File: src/rtl/regfile_wr_arbiter_if.sv
// Register-file write arbiter bus: writeback, long-latency result, issue/scoreboard
// query and the registered register-file write port.
interface regfile_wr_arbiter_if #(
   parameter int unsigned DW = 64,
   parameter int unsigned CW = 2
);
   logic          i_wb_valid;
   logic [4:0]    i_wb_addr;
   logic [DW-1:0] i_wb_data;
   logic          i_ll_valid;
   logic [4:0]    i_ll_addr;
   logic [DW-1:0] i_ll_data;
   logic          o_ll_ready;
   logic          i_issue_valid;
   logic [4:0]    i_issue_rd;
   logic [4:0]    i_rs1;
   logic [4:0]    i_rs2;
   logic          o_rs1_busy;
   logic          o_rs2_busy;
   logic          o_issue_stall;
   logic          o_reg_write;
   logic [4:0]    o_wr_addr;
   logic [DW-1:0] o_wr_data;
   logic [CW-1:0] o_ll_count;

   modport master (
      output i_wb_valid, i_wb_addr, i_wb_data, i_ll_valid, i_ll_addr, i_ll_data,
      output i_issue_valid, i_issue_rd, i_rs1, i_rs2,
      input  o_ll_ready, o_rs1_busy, o_rs2_busy, o_issue_stall,
      input  o_reg_write, o_wr_addr, o_wr_data, o_ll_count
   );

   modport slave (
      input  i_wb_valid, i_wb_addr, i_wb_data, i_ll_valid, i_ll_addr, i_ll_data,
      input  i_issue_valid, i_issue_rd, i_rs1, i_rs2,
      output o_ll_ready, o_rs1_busy, o_rs2_busy, o_issue_stall,
      output o_reg_write, o_wr_addr, o_wr_data, o_ll_count
   );
endinterface

File: src/rtl/regfile_wr_arbiter.sv
// Single write port arbiter: writeback first, then buffered long-latency results, then
// an LL bypass; also tracks which registers await a long-latency result.
module regfile_wr_arbiter #(
   parameter int unsigned XLEN     = 2,  // 2 selects 64-bit data
   parameter int unsigned LL_DEPTH = 2
) (
   input  logic                i_clk,
   input  logic                i_rst_n,
   input  logic                i_clk_enable,
   regfile_wr_arbiter_if.slave bus
);
   localparam int unsigned DW = 1 << (XLEN + 4);
   localparam int unsigned PW = $clog2(LL_DEPTH);
   localparam int unsigned CW = PW + 1;
   localparam logic [CW-1:0] DepthC = CW'(LL_DEPTH);

   logic [4:0]    buf_addr_q [LL_DEPTH];
   logic [DW-1:0] buf_data_q [LL_DEPTH];
   logic [PW-1:0] rd_ptr_q, rd_ptr_d, wr_ptr_q, wr_ptr_d;
   logic [CW-1:0] count_q, count_d;
   logic [31:0]   busy_q, busy_d;
   logic          reg_write_q, reg_write_d;
   logic [4:0]    wr_addr_q, wr_addr_d;
   logic [DW-1:0] wr_data_q, wr_data_d;

   logic ll_ready, ll_fire, ll_nz, wb_sel, buf_sel, byp_sel, push, pop;
   logic issue_stall, issue_set;

   always_comb begin
      ll_ready    = i_clk_enable & (count_q < DepthC);
      ll_fire     = bus.i_ll_valid & ll_ready;
      ll_nz       = (bus.i_ll_addr != 5'd0);
      wb_sel      = bus.i_wb_valid & (bus.i_wb_addr != 5'd0);
      buf_sel     = ~wb_sel & (count_q != '0);
      byp_sel     = ~wb_sel & (count_q == '0) & ll_fire & ll_nz;
      // x0 results complete the handshake but never occupy a buffer slot
      push        = ll_fire & ll_nz & ~byp_sel;
      pop         = buf_sel;
      issue_stall = bus.i_issue_valid & busy_q[bus.i_issue_rd];
      issue_set   = bus.i_issue_valid & (bus.i_issue_rd != 5'd0) & ~issue_stall;

      reg_write_d = wb_sel | buf_sel | byp_sel;
      wr_addr_d   = wr_addr_q;
      wr_data_d   = wr_data_q;
      busy_d      = busy_q;
      if (wb_sel) begin
         wr_addr_d = bus.i_wb_addr;
         wr_data_d = bus.i_wb_data;
      end else if (buf_sel) begin
         wr_addr_d = buf_addr_q[rd_ptr_q];
         wr_data_d = buf_data_q[rd_ptr_q];
         busy_d[buf_addr_q[rd_ptr_q]] = 1'b0;
      end else if (byp_sel) begin
         wr_addr_d = bus.i_ll_addr;
         wr_data_d = bus.i_ll_data;
         busy_d[bus.i_ll_addr] = 1'b0;
      end
      // Applied after the clear so a same-edge issue keeps the register busy
      if (issue_set) busy_d[bus.i_issue_rd] = 1'b1;
      busy_d[0] = 1'b0;

      count_d  = count_q + CW'(push) - CW'(pop);
      rd_ptr_d = rd_ptr_q + PW'(pop);
      wr_ptr_d = wr_ptr_q + PW'(push);
   end

   always_ff @(posedge i_clk or negedge i_rst_n) begin
      if (!i_rst_n) begin
         rd_ptr_q    <= '0;
         wr_ptr_q    <= '0;
         count_q     <= '0;
         busy_q      <= '0;
         reg_write_q <= 1'b0;
         wr_addr_q   <= '0;
         wr_data_q   <= '0;
      end else if (i_clk_enable) begin
         rd_ptr_q    <= rd_ptr_d;
         wr_ptr_q    <= wr_ptr_d;
         count_q     <= count_d;
         busy_q      <= busy_d;
         reg_write_q <= reg_write_d;
         wr_addr_q   <= wr_addr_d;
         wr_data_q   <= wr_data_d;
      end
   end

   always_ff @(posedge i_clk) begin
      if (i_clk_enable && push) begin
         buf_addr_q[wr_ptr_q] <= bus.i_ll_addr;
         buf_data_q[wr_ptr_q] <= bus.i_ll_data;
      end
   end

   assign bus.o_ll_ready    = ll_ready;
   assign bus.o_issue_stall = issue_stall;
   assign bus.o_rs1_busy    = busy_q[bus.i_rs1];
   assign bus.o_rs2_busy    = busy_q[bus.i_rs2];
   assign bus.o_reg_write   = reg_write_q;
   assign bus.o_wr_addr     = wr_addr_q;
   assign bus.o_wr_data     = wr_data_q;
   assign bus.o_ll_count    = count_q;
endmodule

File: src/flat_wrapper.sv
// flat-port wrapper written by rule: the top's interface ports become plain ports
module regfile_wr_arbiter_flat 
#(
   parameter int unsigned XLEN     = 2,                          
   parameter int unsigned LL_DEPTH = 2
)
  (i_clk, i_rst_n, i_clk_enable, bus_i_wb_valid, bus_i_wb_addr, bus_i_wb_data, bus_i_ll_valid, bus_i_ll_addr, bus_i_ll_data, bus_i_issue_valid, bus_i_issue_rd, bus_i_rs1, bus_i_rs2, bus_o_ll_ready, bus_o_rs1_busy, bus_o_rs2_busy, bus_o_issue_stall, bus_o_reg_write, bus_o_wr_addr, bus_o_wr_data, bus_o_ll_count);
  regfile_wr_arbiter_if #(.DW((64)), .CW((2))) bus_i ();
  input  logic i_clk;
  input  logic i_rst_n;
  input  logic i_clk_enable;
  input wire logic [$bits(bus_i.i_wb_valid)-1:0] bus_i_wb_valid;
  input wire logic [$bits(bus_i.i_wb_addr)-1:0] bus_i_wb_addr;
  input wire logic [$bits(bus_i.i_wb_data)-1:0] bus_i_wb_data;
  input wire logic [$bits(bus_i.i_ll_valid)-1:0] bus_i_ll_valid;
  input wire logic [$bits(bus_i.i_ll_addr)-1:0] bus_i_ll_addr;
  input wire logic [$bits(bus_i.i_ll_data)-1:0] bus_i_ll_data;
  input wire logic [$bits(bus_i.i_issue_valid)-1:0] bus_i_issue_valid;
  input wire logic [$bits(bus_i.i_issue_rd)-1:0] bus_i_issue_rd;
  input wire logic [$bits(bus_i.i_rs1)-1:0] bus_i_rs1;
  input wire logic [$bits(bus_i.i_rs2)-1:0] bus_i_rs2;
  output wire logic [$bits(bus_i.o_ll_ready)-1:0] bus_o_ll_ready;
  output wire logic [$bits(bus_i.o_rs1_busy)-1:0] bus_o_rs1_busy;
  output wire logic [$bits(bus_i.o_rs2_busy)-1:0] bus_o_rs2_busy;
  output wire logic [$bits(bus_i.o_issue_stall)-1:0] bus_o_issue_stall;
  output wire logic [$bits(bus_i.o_reg_write)-1:0] bus_o_reg_write;
  output wire logic [$bits(bus_i.o_wr_addr)-1:0] bus_o_wr_addr;
  output wire logic [$bits(bus_i.o_wr_data)-1:0] bus_o_wr_data;
  output wire logic [$bits(bus_i.o_ll_count)-1:0] bus_o_ll_count;
  assign bus_i.i_wb_valid = bus_i_wb_valid;
  assign bus_i.i_wb_addr = bus_i_wb_addr;
  assign bus_i.i_wb_data = bus_i_wb_data;
  assign bus_i.i_ll_valid = bus_i_ll_valid;
  assign bus_i.i_ll_addr = bus_i_ll_addr;
  assign bus_i.i_ll_data = bus_i_ll_data;
  assign bus_i.i_issue_valid = bus_i_issue_valid;
  assign bus_i.i_issue_rd = bus_i_issue_rd;
  assign bus_i.i_rs1 = bus_i_rs1;
  assign bus_i.i_rs2 = bus_i_rs2;
  assign bus_o_ll_ready = bus_i.o_ll_ready;
  assign bus_o_rs1_busy = bus_i.o_rs1_busy;
  assign bus_o_rs2_busy = bus_i.o_rs2_busy;
  assign bus_o_issue_stall = bus_i.o_issue_stall;
  assign bus_o_reg_write = bus_i.o_reg_write;
  assign bus_o_wr_addr = bus_i.o_wr_addr;
  assign bus_o_wr_data = bus_i.o_wr_data;
  assign bus_o_ll_count = bus_i.o_ll_count;
  regfile_wr_arbiter #(.XLEN(XLEN), .LL_DEPTH(LL_DEPTH)) u_core (.i_clk(i_clk), .i_rst_n(i_rst_n), .i_clk_enable(i_clk_enable), .bus(bus_i));
endmodule
File: config.mk
export PLATFORM = ihp-sg13g2
export DESIGN_NAME = regfile_wr_arbiter_flat
export DESIGN_NICKNAME = d
export VERILOG_FILES = /design/src/rtl/regfile_wr_arbiter_if.sv /design/src/rtl/regfile_wr_arbiter.sv /design/src/flat_wrapper.sv
export SDC_FILE = /design/constraint.sdc
export NUM_CORES = 1
export LEC_CHECK = 0
export BUFFER_PORTS_ARGS = -buffer_cell sg13g2_buf_2
export CORE_MARGIN = 20
export CORE_UTILIZATION = 40
export CTS_CLUSTER_SIZE = 5
export DETAILED_ROUTE_END_ITERATION = 10
export PLACE_DENSITY = 0.63
export SYNTH_ARGS = -nofsm -noshare
export SYNTH_HDL_FRONTEND = slang
export SYNTH_SLANG_ARGS = --single-unit
File: constraint.sdc
create_clock -name i_clk -period 1.6 [get_ports i_clk]
set_input_delay 0.32 -clock i_clk [delete_from_list [all_inputs] [get_ports i_clk]]
set_output_delay 0.32 -clock i_clk [all_outputs]
set_load 0.05 [all_outputs]
==> results.txt, run 1 <==
clock root buffer = buf_8
max-fanout violation count = 0
Filler Cell Count = 3,235
ant diodes = 0
MaxCap Viol Count = 0
Clk Latency, worst-skew pair = 0.33 ns
Setup crit end kind = primary output
post-synthesis sequential area ratio = 49.4%
top-count cell post-synth = mux2_1
CTS clock-pin slew for the worst setup and hold paths = 0.02 ns
hold crit path type = in2reg
Final GP Congestion = 0.546
first-pass GRT wire length = 77,900 um
Worst-Margin Slew = 0.253 ns
type of origin of the critical path = register
first drt pass iteration count = 5
WS Path Type = reg2out
grt ovf = 0
fin cells = 1,710
crit path max fanout = 4
leakage = 2.02 uW
Well Taps = 0
Post-route DRC = 0
cell count after placement = 1,638
Peak Freq = 0.627 GHz
Final Cycle Share = 99.7%
largest net degree at the start of global routing = 9
Final Slew Violations = 0
die area = 81,500 um^2
Die Wd = 286 um
unrepaired setup endpoints after global routing = true
I/O Buffers = 234
Clock Sink Count = 243
share of cells above drive strength 1 = 24.0%
antenna-violating nets left = 0
Worst VDD drop = 8620 uV
ranking of synthesized cells by area = dfrbpq_1, mux2_1, mux4_1
H-tree depth = 3
area of the core = 59,300 um^2
Nets = 1,863
post-synthesis cell count = 1,187
Core Rows = 64
PD cells = 992 nW/um^2
Cell Area, Synth = 24,100 um^2
CTS Buf Count = 58
Unique masters post-synth = 35
status = completed
syn avg cell area = 20.3 um^2
antenna violations before repair = 0
post-DR wirelength/cell = 30.7 um
Starting DRT DRC Count = 444
DP HPWL = 41,700 um
Post-synth top cells = mux2_1, dfrbpq_1, nand2_1
crit path DAT = 1.28 ns
Setup Skew = 0.0111 ns
Yosys reg bits = 243
post-route minimum period = 1.60 ns
# IOs = 235
Crit path required time = 1.28 ns
die height = 286 um
setup violators final = 0
TritonCTS clock tree = done
Fin. Hold Viols = 0
Yosys warning total = 1
total track usage = 8.28%
cell taking the most area after synthesis = dfrbpq_1
Layout area overhead = 28.3%
Longest Clk Path Bufs = 3
Initial Util = 40.6%
share of the synthesized area in the top cell type = 49.4%
final WL = 52,400 um
number of global-route vias before repair = 10,800
dominant synthesized flop cell = dfrbpq_1
worst hold slack = 0.197 ns
Max-slew headroom = 89.9%
vias per cell = 5.88
vias after detailed routing = 10,100
[path summary, 6_finish.rpt]
path / startpoint / to / slack, ns / depth (start not counted)
min in group asynchronous: i_rst_n / u_core.busy_q[9] / 0.28 / 2
setup / recovery: u_core.busy_q[28] / bus_o_issue_stall / 0.004 / 6
hold reg to reg: u_core.bus.o_reg_write / u_core.bus.o_reg_write / 0.30 / 2
max in group asynchronous: i_rst_n / u_core.bus.o_wr_data[53] / 0.89 / 4
setup reg to reg: u_core.bus.o_ll_count[0] / u_core.busy_q[31] / 0.10 / 7
hold / removal: bus_i_ll_data[54] / u_core.buf_data_q[1][54] / 0.20 / 2
[registers in the layout, indices dropped and copies added, names as in the netlist]
signal / count
u_core.bus.o_reg_write: 1
u_core.bus.o_wr_addr: 5
u_core.buf_addr_q: 10
u_core.rd_ptr_q: 1
u_core.buf_data_q: 128
u_core.bus.o_wr_data: 64
u_core.wr_ptr_q: 1
u_core.bus.o_ll_count: 2
u_core.busy_q: 31
[cell families (layout without fill, tap and decap cells)]
kind of cell	count (synthesis)	in the layout	share of synthesized area, %
flops	243	243	49.4
simple gates	263	263	9.58
compound gates	221	221	9.57
xor+xnor	3	3	0.181
other cells	1	138	0.0301
mux	312	312	25.3
buf+inv	144	530	5.97
[placed cells by master, fill, tap and decap left out, types with 29 or more instances in the layout]
cell | netlist | final
mux2_1 | 289 | 289
buf_2 | 16 | 267
dfrbpq_1 | 243 | 230
tiehi | 1 | 138
buf_1 | 49 | 108
nand2_1 | 76 | 76
o21ai_1 | 74 | 74
nor2b_1 | 74 | 74
a21oi_1 | 74 | 72
buf_16 | 2 | 57
nor2_1 | 49 | 49
buf_8 | 11 | 43
inv_1 | 40 | 38
a21o_1 | 32 | 32
a221oi_1 | 29 | 29
[worst max-delay path, cell delays in order, from the launching register on]
cell and delay [ns]:
dfrbpq_1 0.21, mux4_1 0.20, nand2b_1 0.05, nand3_1 0.11, a22oi_1 0.16, a21oi_2 0.11, buf_8 0.11
[routing by layer]
layer / routed length (um) / global-route usage (%) / vias to the layer above
Metal1: - / - / 5335
Metal4: 1110 / 0.0372 / 10
Metal3: 23800 / 13.6 / 183
Metal5: 83 / 0.00847 / -
Metal2: 27400 / 20.1 / 4530
[final cells by class]
cell class	count	area (um^2)	share of cell area [%]
flip-flops and latches	243	11900	38.6
tie cells	138	1000	3.24
repair buffers	423	4240	13.7
clock inverters	1	7.26	0.0235
multi-input cells	799	10800	34.8
clock buffers	65	2750	8.90
inverters	41	229	0.739
[power by group]
| part | switching [uW] | internal, uW |
|---|---|---|
| registers | 1160 | 12200 |
| logic | 4860 | 4730 |
| clock network | 2250 | 5450 |
| total | 8260 | 22400 |
[timing repair]
item	in CTS	in global routing
hold buffers	0	0
pin swaps	1	3
setup endpoints to repair	2	4
gates resized for setup	7	14
setup buffers	0	6
[stage by stage]
step                      util (%)  setup TNS [ns]  instance area [um^2]  setup slack [ns]  total power [uW]
after floorplan                  -               0                 25100           0.00487             19900
after global placement        47.3          -0.138                 28100           -0.0173             22800
after detailed placement      47.3          -0.285                 28100           -0.0401             23000
after CTS                     52.0        -0.00114                 30800          -0.00114             30800
after global routing          52.1          -0.143                 30900           -0.0897             32000
final                         52.1               0                 30900           0.00414             30700
(Power assumes the default switching activity.)
==> inputs of run 2 (changes only) <==
==> constraint.sdc (replaced) <==
create_clock -name i_clk -period 1.6 [get_ports i_clk]
set_input_delay 0.16 -clock i_clk [delete_from_list [all_inputs] [get_ports i_clk]]
set_output_delay 0.16 -clock i_clk [all_outputs]
set_load 0.05 [all_outputs]
==> run 2 against run 1 <==
  * Clock skew grew 0.0016 ns
  * Global-route usage about the same
  * First-iteration DRC count fell by 11%
  * Count of clock-buffer cells in the layout unchanged
  * Critical path depth unchanged
  * Setup slack gained 0.10 ns
  * Die area unchanged
  * Cell area shrank 1.3%
  * Sequential share of layout area rose by 0.42 points
  * Register-to-register slack about the same
  * Wire length down 0.30%
  * Critical path type is now reg2reg
==> results.txt, run 2 (same netlist as run 1, synthesis figures left out) <==
hold crit path type = in2reg
share of cells above drive strength 1 = 21.8% (-2.2 points)
die height = 286 um (unchanged)
Post-route DRC = 0 (unchanged)
Worst-Margin Slew = 0.322 ns (+0.0690 ns)
Worst VDD drop = 14,600 uV (+69%)
Largest register FFs = 128 (unchanged)
# IOs = 235 (unchanged)
CTS Buf Count = 58 (unchanged)
fin cells = 1,699 (-0.64%)
Final Cell Area = 30,500 um^2 (-1.3%)
Clock Sink Count = 243 (unchanged)
max-fanout violation count = 0 (unchanged)
area occupied by multi-input gates = 10,800 um^2 (about the same)
area of the core = 59,300 um^2 (unchanged)
I/O Buffers = 234 (unchanged)
TritonCTS clock tree = done
Core Rows = 64 (unchanged)
Worst path slowest cell = nand4_1
CP Buf/Inv Count = 1 (unchanged)
clock root buffer = buf_8
status = completed
Area after DPL = 27,600 um^2 (-1.7%)
Max-slew headroom = 87.2% (-2.8 points)
Final Slew Violations = 0 (unchanged)
ant diodes = 0 (unchanged)
total track usage = 8.31% (+0.028 points)
Crit path required time = 1.81 ns (+0.53 ns)
Well Taps = 0 (unchanged)
MaxCap Viol Count = 0 (unchanged)
crit path max fanout = 7 (+3)
number of global-route vias before repair = 10,700 (-0.56%)
WS Path Type = reg2reg
post-route minimum period = 1.49 ns (-0.101 ns)
critical-path cell list = nor2_1, buf_4, nand4_1, nor3_2, a221oi_1, a21o_1
first-pass GRT wire length = 78,500 um (+0.73%)
Final Cycle Share = 93.4% (-6.3 points)
H-tree depth = 3 (unchanged)
Die Wd = 286 um (unchanged)
vias after detailed routing = 9,974 (-0.84%)
unrepaired setup endpoints after global routing = true
Final GP Congestion = 0.546 (about the same)
Starting DRT DRC Count = 393 (-11%)
antenna-violating nets left = 0 (unchanged)
die area = 81,500 um^2 (unchanged)
CTS clock-pin slew for the worst setup and hold paths = 0.02 ns (about the same)
CP top delay family = simple AND/OR/NAND/NOR gates
reg2reg start = u_core.bus.o_ll_count[1]
worst stage delay on the critical path = 0.29 ns (+0.08 ns)
Setup Skew = 0.0127 ns (+0.00161 ns)
hold wc startpoint = bus_i_ll_data[47]
fin util = 51.5% (-0.67 points)
antenna violations before repair = 0 (unchanged)
Peak Freq = 0.669 GHz (+6.8%)
Filler Cell Count = 3,272 (+1.1%)
Fin. Hold Viols = 0 (unchanged)
crit path DAT = 1.71 ns (+0.43 ns)
PD cells = 990 nW/um^2 (-0.17%)
final WL = 52,300 um (-0.30%)
Register Area = 11,900 um^2 (-0.20%)
Nets = 1,852 (-0.59%)
commonest non-fill, non-tap cell in the layout = mux2_1
cell count after placement = 1,621 (-1.0%)
post-DR wirelength/cell = 30.8 um (+0.35%)
Worst Setup SP = u_core.bus.o_ll_count[1]
leakage = 2.03 uW (+0.50%)
most frequent cells in the layout = mux2_1, buf_2, dfrbpq_1
Top reg by flops = u_core.buf_data_q
Clk Latency, worst-skew pair = 0.33 ns (about the same)
first drt pass iteration count = 5 (unchanged)
Initial Util = 40.6% (unchanged)
Setup crit end kind = register
largest net degree at the start of global routing = 9 (unchanged)
Final Power = 30,200 uW (-1.4%)
DP HPWL = 41,700 um (about the same)
Layout area overhead = 26.6%
setup violators final = 0 (unchanged)
Longest Clk Path Bufs = 3 (unchanged)
grt ovf = 0 (unchanged)
type of origin of the critical path = register
vias per cell = 5.87 (-0.19%)
## run 2: cell count changes in the layout (fill, tap and decap cells not counted), sizes merged
cell | before | now
buf | 488 | 466
dlygate4sd3 | 0 | 11
## run 2: final cells by class
type	count	share of cell area (%)
Sequential cell	243	39.0
Inverter	41	0.737
Clock buffer	65	9.01
Clock inverter	1	0.0238
Multi-Input combinational cell	799	35.3
Timing Repair Buffer	412	12.7
Tie cell	138	3.28
## run 2: path summary, 6_finish.rpt
| path | to | slack [ns] | cells after the start |
|---|---|---|---|
| setup / recovery | u_core.busy_q[21] | 0.11 | 6 |
| hold / removal | u_core.buf_data_q[0][47] | 0.04 | 2 |
| setup reg to reg | u_core.busy_q[21] | 0.11 | 6 |
| hold reg to reg | u_core.bus.o_reg_write | 0.29 | 2 |
| max in group asynchronous | u_core.bus.o_reg_write | 0.97 | 3 |
| min in group asynchronous | u_core.bus.o_wr_data[60] | 0.25 | 2 |
## run 2: what timing repair did
item / CTS / global route
gates resized for setup: 0 / 3
hold buffers: 0 / 11
setup buffers: 0 / 1
setup endpoints to repair: 0 / 26
hold endpoints to repair: 0 / 17
## run 2: layer usage
layer	part of all wire (%)	vias up	routed length (um)	track usage, %
Metal1	-	5314	-	-
Metal3	46	156	23900	13.7
Metal4	1.6	0	862	0.0425
Metal2	53	4504	27500	20.2
Metal5	0	-	0	0
## run 2: metrics by stage
stage | hold WS, ns | setup WS, ns | setup TNS, ns
2_1_floorplan | 0.257 | 0.155 | 0
3_3_place_gp | 0.283 | 0.0365 | 0
3_5_place_dp | 0.287 | -0.00655 | -0.0123
4_1_cts | 0.00393 | 0.0315 | 0
5_1_grt | 0.00000391 | -0.00897 | -0.00897
6_report | 0.0416 | 0.105 | 0
## run 2: where the power goes
group | internal, uW | switching, uW
sequential | 12200 | 1120
combinational | 4410 | 4810
clock | 5450 | 2220
==> inputs of run 3 (changes only) <==
--- a/config.mk
+++ b/config.mk
@@ -11,6 +11,7 @@
 export CTS_CLUSTER_SIZE = 5
 export DETAILED_ROUTE_END_ITERATION = 10
 export PLACE_DENSITY = 0.63
+export REMOVE_ABC_BUFFERS = 1
 export SYNTH_ARGS = -nofsm -noshare
 export SYNTH_HDL_FRONTEND = slang
 export SYNTH_SLANG_ARGS = --single-unit
==> run 3 against run 2 <==
  * Count of clock-buffer cells in the layout unchanged
  * Cell count down 1.1%
  * Die area unchanged
  * Non-clock buffer count fell by 19
  * Clock power is essentially flat
  * Sequential share of layout area is 0.24 points higher
  * Power hardly changed
  * Critical path depth stayed put
  * Setup slack got worse by 0.0036 ns
  * Cell area decreased by 0.61%
  * Critical path type is now reg2out
  * Largest power group unchanged
==> results.txt, run 3 (same netlist as run 1, synthesis figures left out) <==
Final Power = 30,200 uW (about the same)
Starting DRT DRC Count = 436 (+11%)
Worst Setup SP = u_core.busy_q[28]
vias after detailed routing = 10,100 (+0.90%)
Peak Freq = 0.667 GHz (-0.24%)
first drt pass iteration count = 4 (-1)
crit path max fanout = 4 (-3)
MaxCap Viol Count = 0 (unchanged)
antenna-violating nets left = 0 (unchanged)
largest net degree at the start of global routing = 9 (unchanged)
Well Taps = 0 (unchanged)
H-tree depth = 3 (unchanged)
type of origin of the critical path = register
max-fanout violation count = 0 (unchanged)
Fin. Hold Viols = 0 (unchanged)
DP HPWL = 41,300 um (-0.99%)
grt ovf = 0 (unchanged)
reg2reg start = u_core.bus.o_ll_count[1]
Initial Util = 40.6% (unchanged)
Nets = 1,833 (-1.0%)
Max-slew headroom = 83.2% (-3.9 points)
worst stage delay on the critical path = 0.21 ns (-0.08 ns)
Top reg by flops = u_core.buf_data_q
leakage = 2.04 uW (+0.59%)
# IOs = 235 (unchanged)
Post-route DRC = 0 (unchanged)
Worst path slowest cell = dfrbpq_1
setup violators final = 0 (unchanged)
dpl ws = 0.0722 ns (+0.0787 ns)
Hold Path Stages = 2 (unchanged)
PD cells = 997 nW/um^2 (+0.68%)
minimum setup slack among reg-to-reg paths = 0.13 ns (+0.02 ns)
Die Wd = 286 um (unchanged)
post-DR wirelength/cell = 31.4 um (+2.0%)
TritonCTS clock tree = done
critical-path cell list = mux4_1, nand2b_1, nand3_1, a22oi_1, a21oi_1, buf_2
die height = 286 um (unchanged)
Clk Latency, worst-skew pair = 0.33 ns (about the same)
first-pass GRT wire length = 79,200 um (+0.90%)
crit path DAT = 1.34 ns (-0.37 ns)
post-route minimum period = 1.50 ns (+0.00363 ns)
commonest non-fill, non-tap cell in the layout = mux2_1
Final GP Congestion = 0.570 (+4.3%)
WS Path Type = reg2out
Setup WS post-layout = 0.102 ns (-0.00363 ns)
worst reg2reg path endpoint = u_core.buf_data_q[0][23]
Final Cycle Share = 93.7% (+0.23 points)
total track usage = 8.36% (+0.052 points)
CTS Buf Count = 58 (unchanged)
Layout area overhead = 25.9%
hold crit path type = in2reg
Largest register FFs = 128 (unchanged)
final WL = 52,700 um (+0.82%)
worst hold slack = 0.0435 ns (+0.00189 ns)
Crit path required time = 1.44 ns (-0.37 ns)
most frequent cells in the layout = mux2_1, buf_2, dfrbpq_1
CTS clock-pin slew for the worst setup and hold paths = 0.03 ns (about the same)
antenna violations before repair = 0 (unchanged)
Clock Sink Count = 243 (unchanged)
ant diodes = 0 (unchanged)
Worst VDD drop = 23,300 uV (+60%)
Core Rows = 64 (unchanged)
share of cells above drive strength 1 = 22.1% (+0.37 points)
status = completed
number of global-route vias before repair = 11,000 (+2.3%)
vias per cell = 5.99 (+2.0%)
Final Slew Violations = 0 (unchanged)
area of the core = 59,300 um^2 (unchanged)
I/O Buffers = 234 (unchanged)
clock root buffer = buf_8
Worst-Margin Slew = 0.421 ns (+0.0990 ns)
Setup crit end kind = primary output
die area = 81,500 um^2 (unchanged)
CP endpoint = bus_o_issue_stall
Longest Clk Path Bufs = 3 (unchanged)
Setup Skew = 0.0137 ns (+0.000992 ns)
R2R depth = 7 (+1)
## run 3: cell types whose count changed in the layout (fill, tap and decap cells not counted), sizes merged
| cell | delta |
|---|---|
| dlygate4sd3 | -7 |
| buf | -12 |
## run 3: where the power goes
part	internal [uW]	switching, uW	total, uW
sequential	12200	1160	13400
clock	5450	2230	7680
combinational	4410	4790	9200
## run 3: how the worst min path moves through the flow
stage | start | endpoint | slack (ns)
2_1_floorplan | i_clk_enable | u_core.bus.o_reg_write | 0.24
3_3_place_gp | u_core.bus.o_reg_write | u_core.bus.o_reg_write | 0.28
3_5_place_dp | u_core.wr_ptr_q | u_core.wr_ptr_q | 0.29
4_1_cts | bus_i_ll_data[39] | u_core.buf_data_q[1][39] | 0.003
5_1_grt | bus_i_ll_data[31] | u_core.buf_data_q[0][31] | 0.00007
6_report | bus_i_ll_data[36] | u_core.buf_data_q[1][36] | 0.04
## run 3: layout make-up
class / instances / area [um^2]
fill: 3275 / 29000
clock buffer: 65 / 2750
multi-input combinational: 799 / 10800
clock inverter: 1 / 7.26
timing repair buffer: 393 / 3690
tie: 138 / 1000
sequential: 243 / 11900
inverter: 41 / 225
## run 3: repair_timing
item	4_1_cts	5_1_grt
hold buffers	0	4
endpoints found under the hold margin	0	4
setup buffers	0	2
gates resized for setup	0	2
setup endpoints to repair	0	47
## run 3: stage by stage
stage	setup TNS, ns	cells	utilization, %	cell area, um^2
6_report	0	1680	51.1	30400
3_3_place_gp	0	1608	46.4	27500
3_5_place_dp	0	1608	46.4	27500
4_1_cts	0	1674	51.0	30300
5_1_grt	-0.00974	1680	51.1	30400
2_1_floorplan	-755.53	1221	-	23900
## run 3: worst max-delay path, delay by kind of cell, from the launching register on
kind | cells | cell delay (ns)
flip-flops | 1 | 0.21
AO/OA/AOI/OAI | 2 | 0.26
multiplexers | 1 | 0.21
buffers and inverters | 1 | 0.16
AND/OR/NAND/NOR | 2 | 0.17
## run 3: per-layer routing
| layer | global-route usage [%] | vias to the layer above | routed length (um) |
|---|---|---|---|
| Metal1 | - | 5281 | - |
| Metal2 | 19.2 | 4615 | 26600 |
| Metal3 | 14.6 | 162 | 25100 |
| Metal4 | 0.0319 | 6 | 954 |
| Metal5 | 0 | - | 14 |
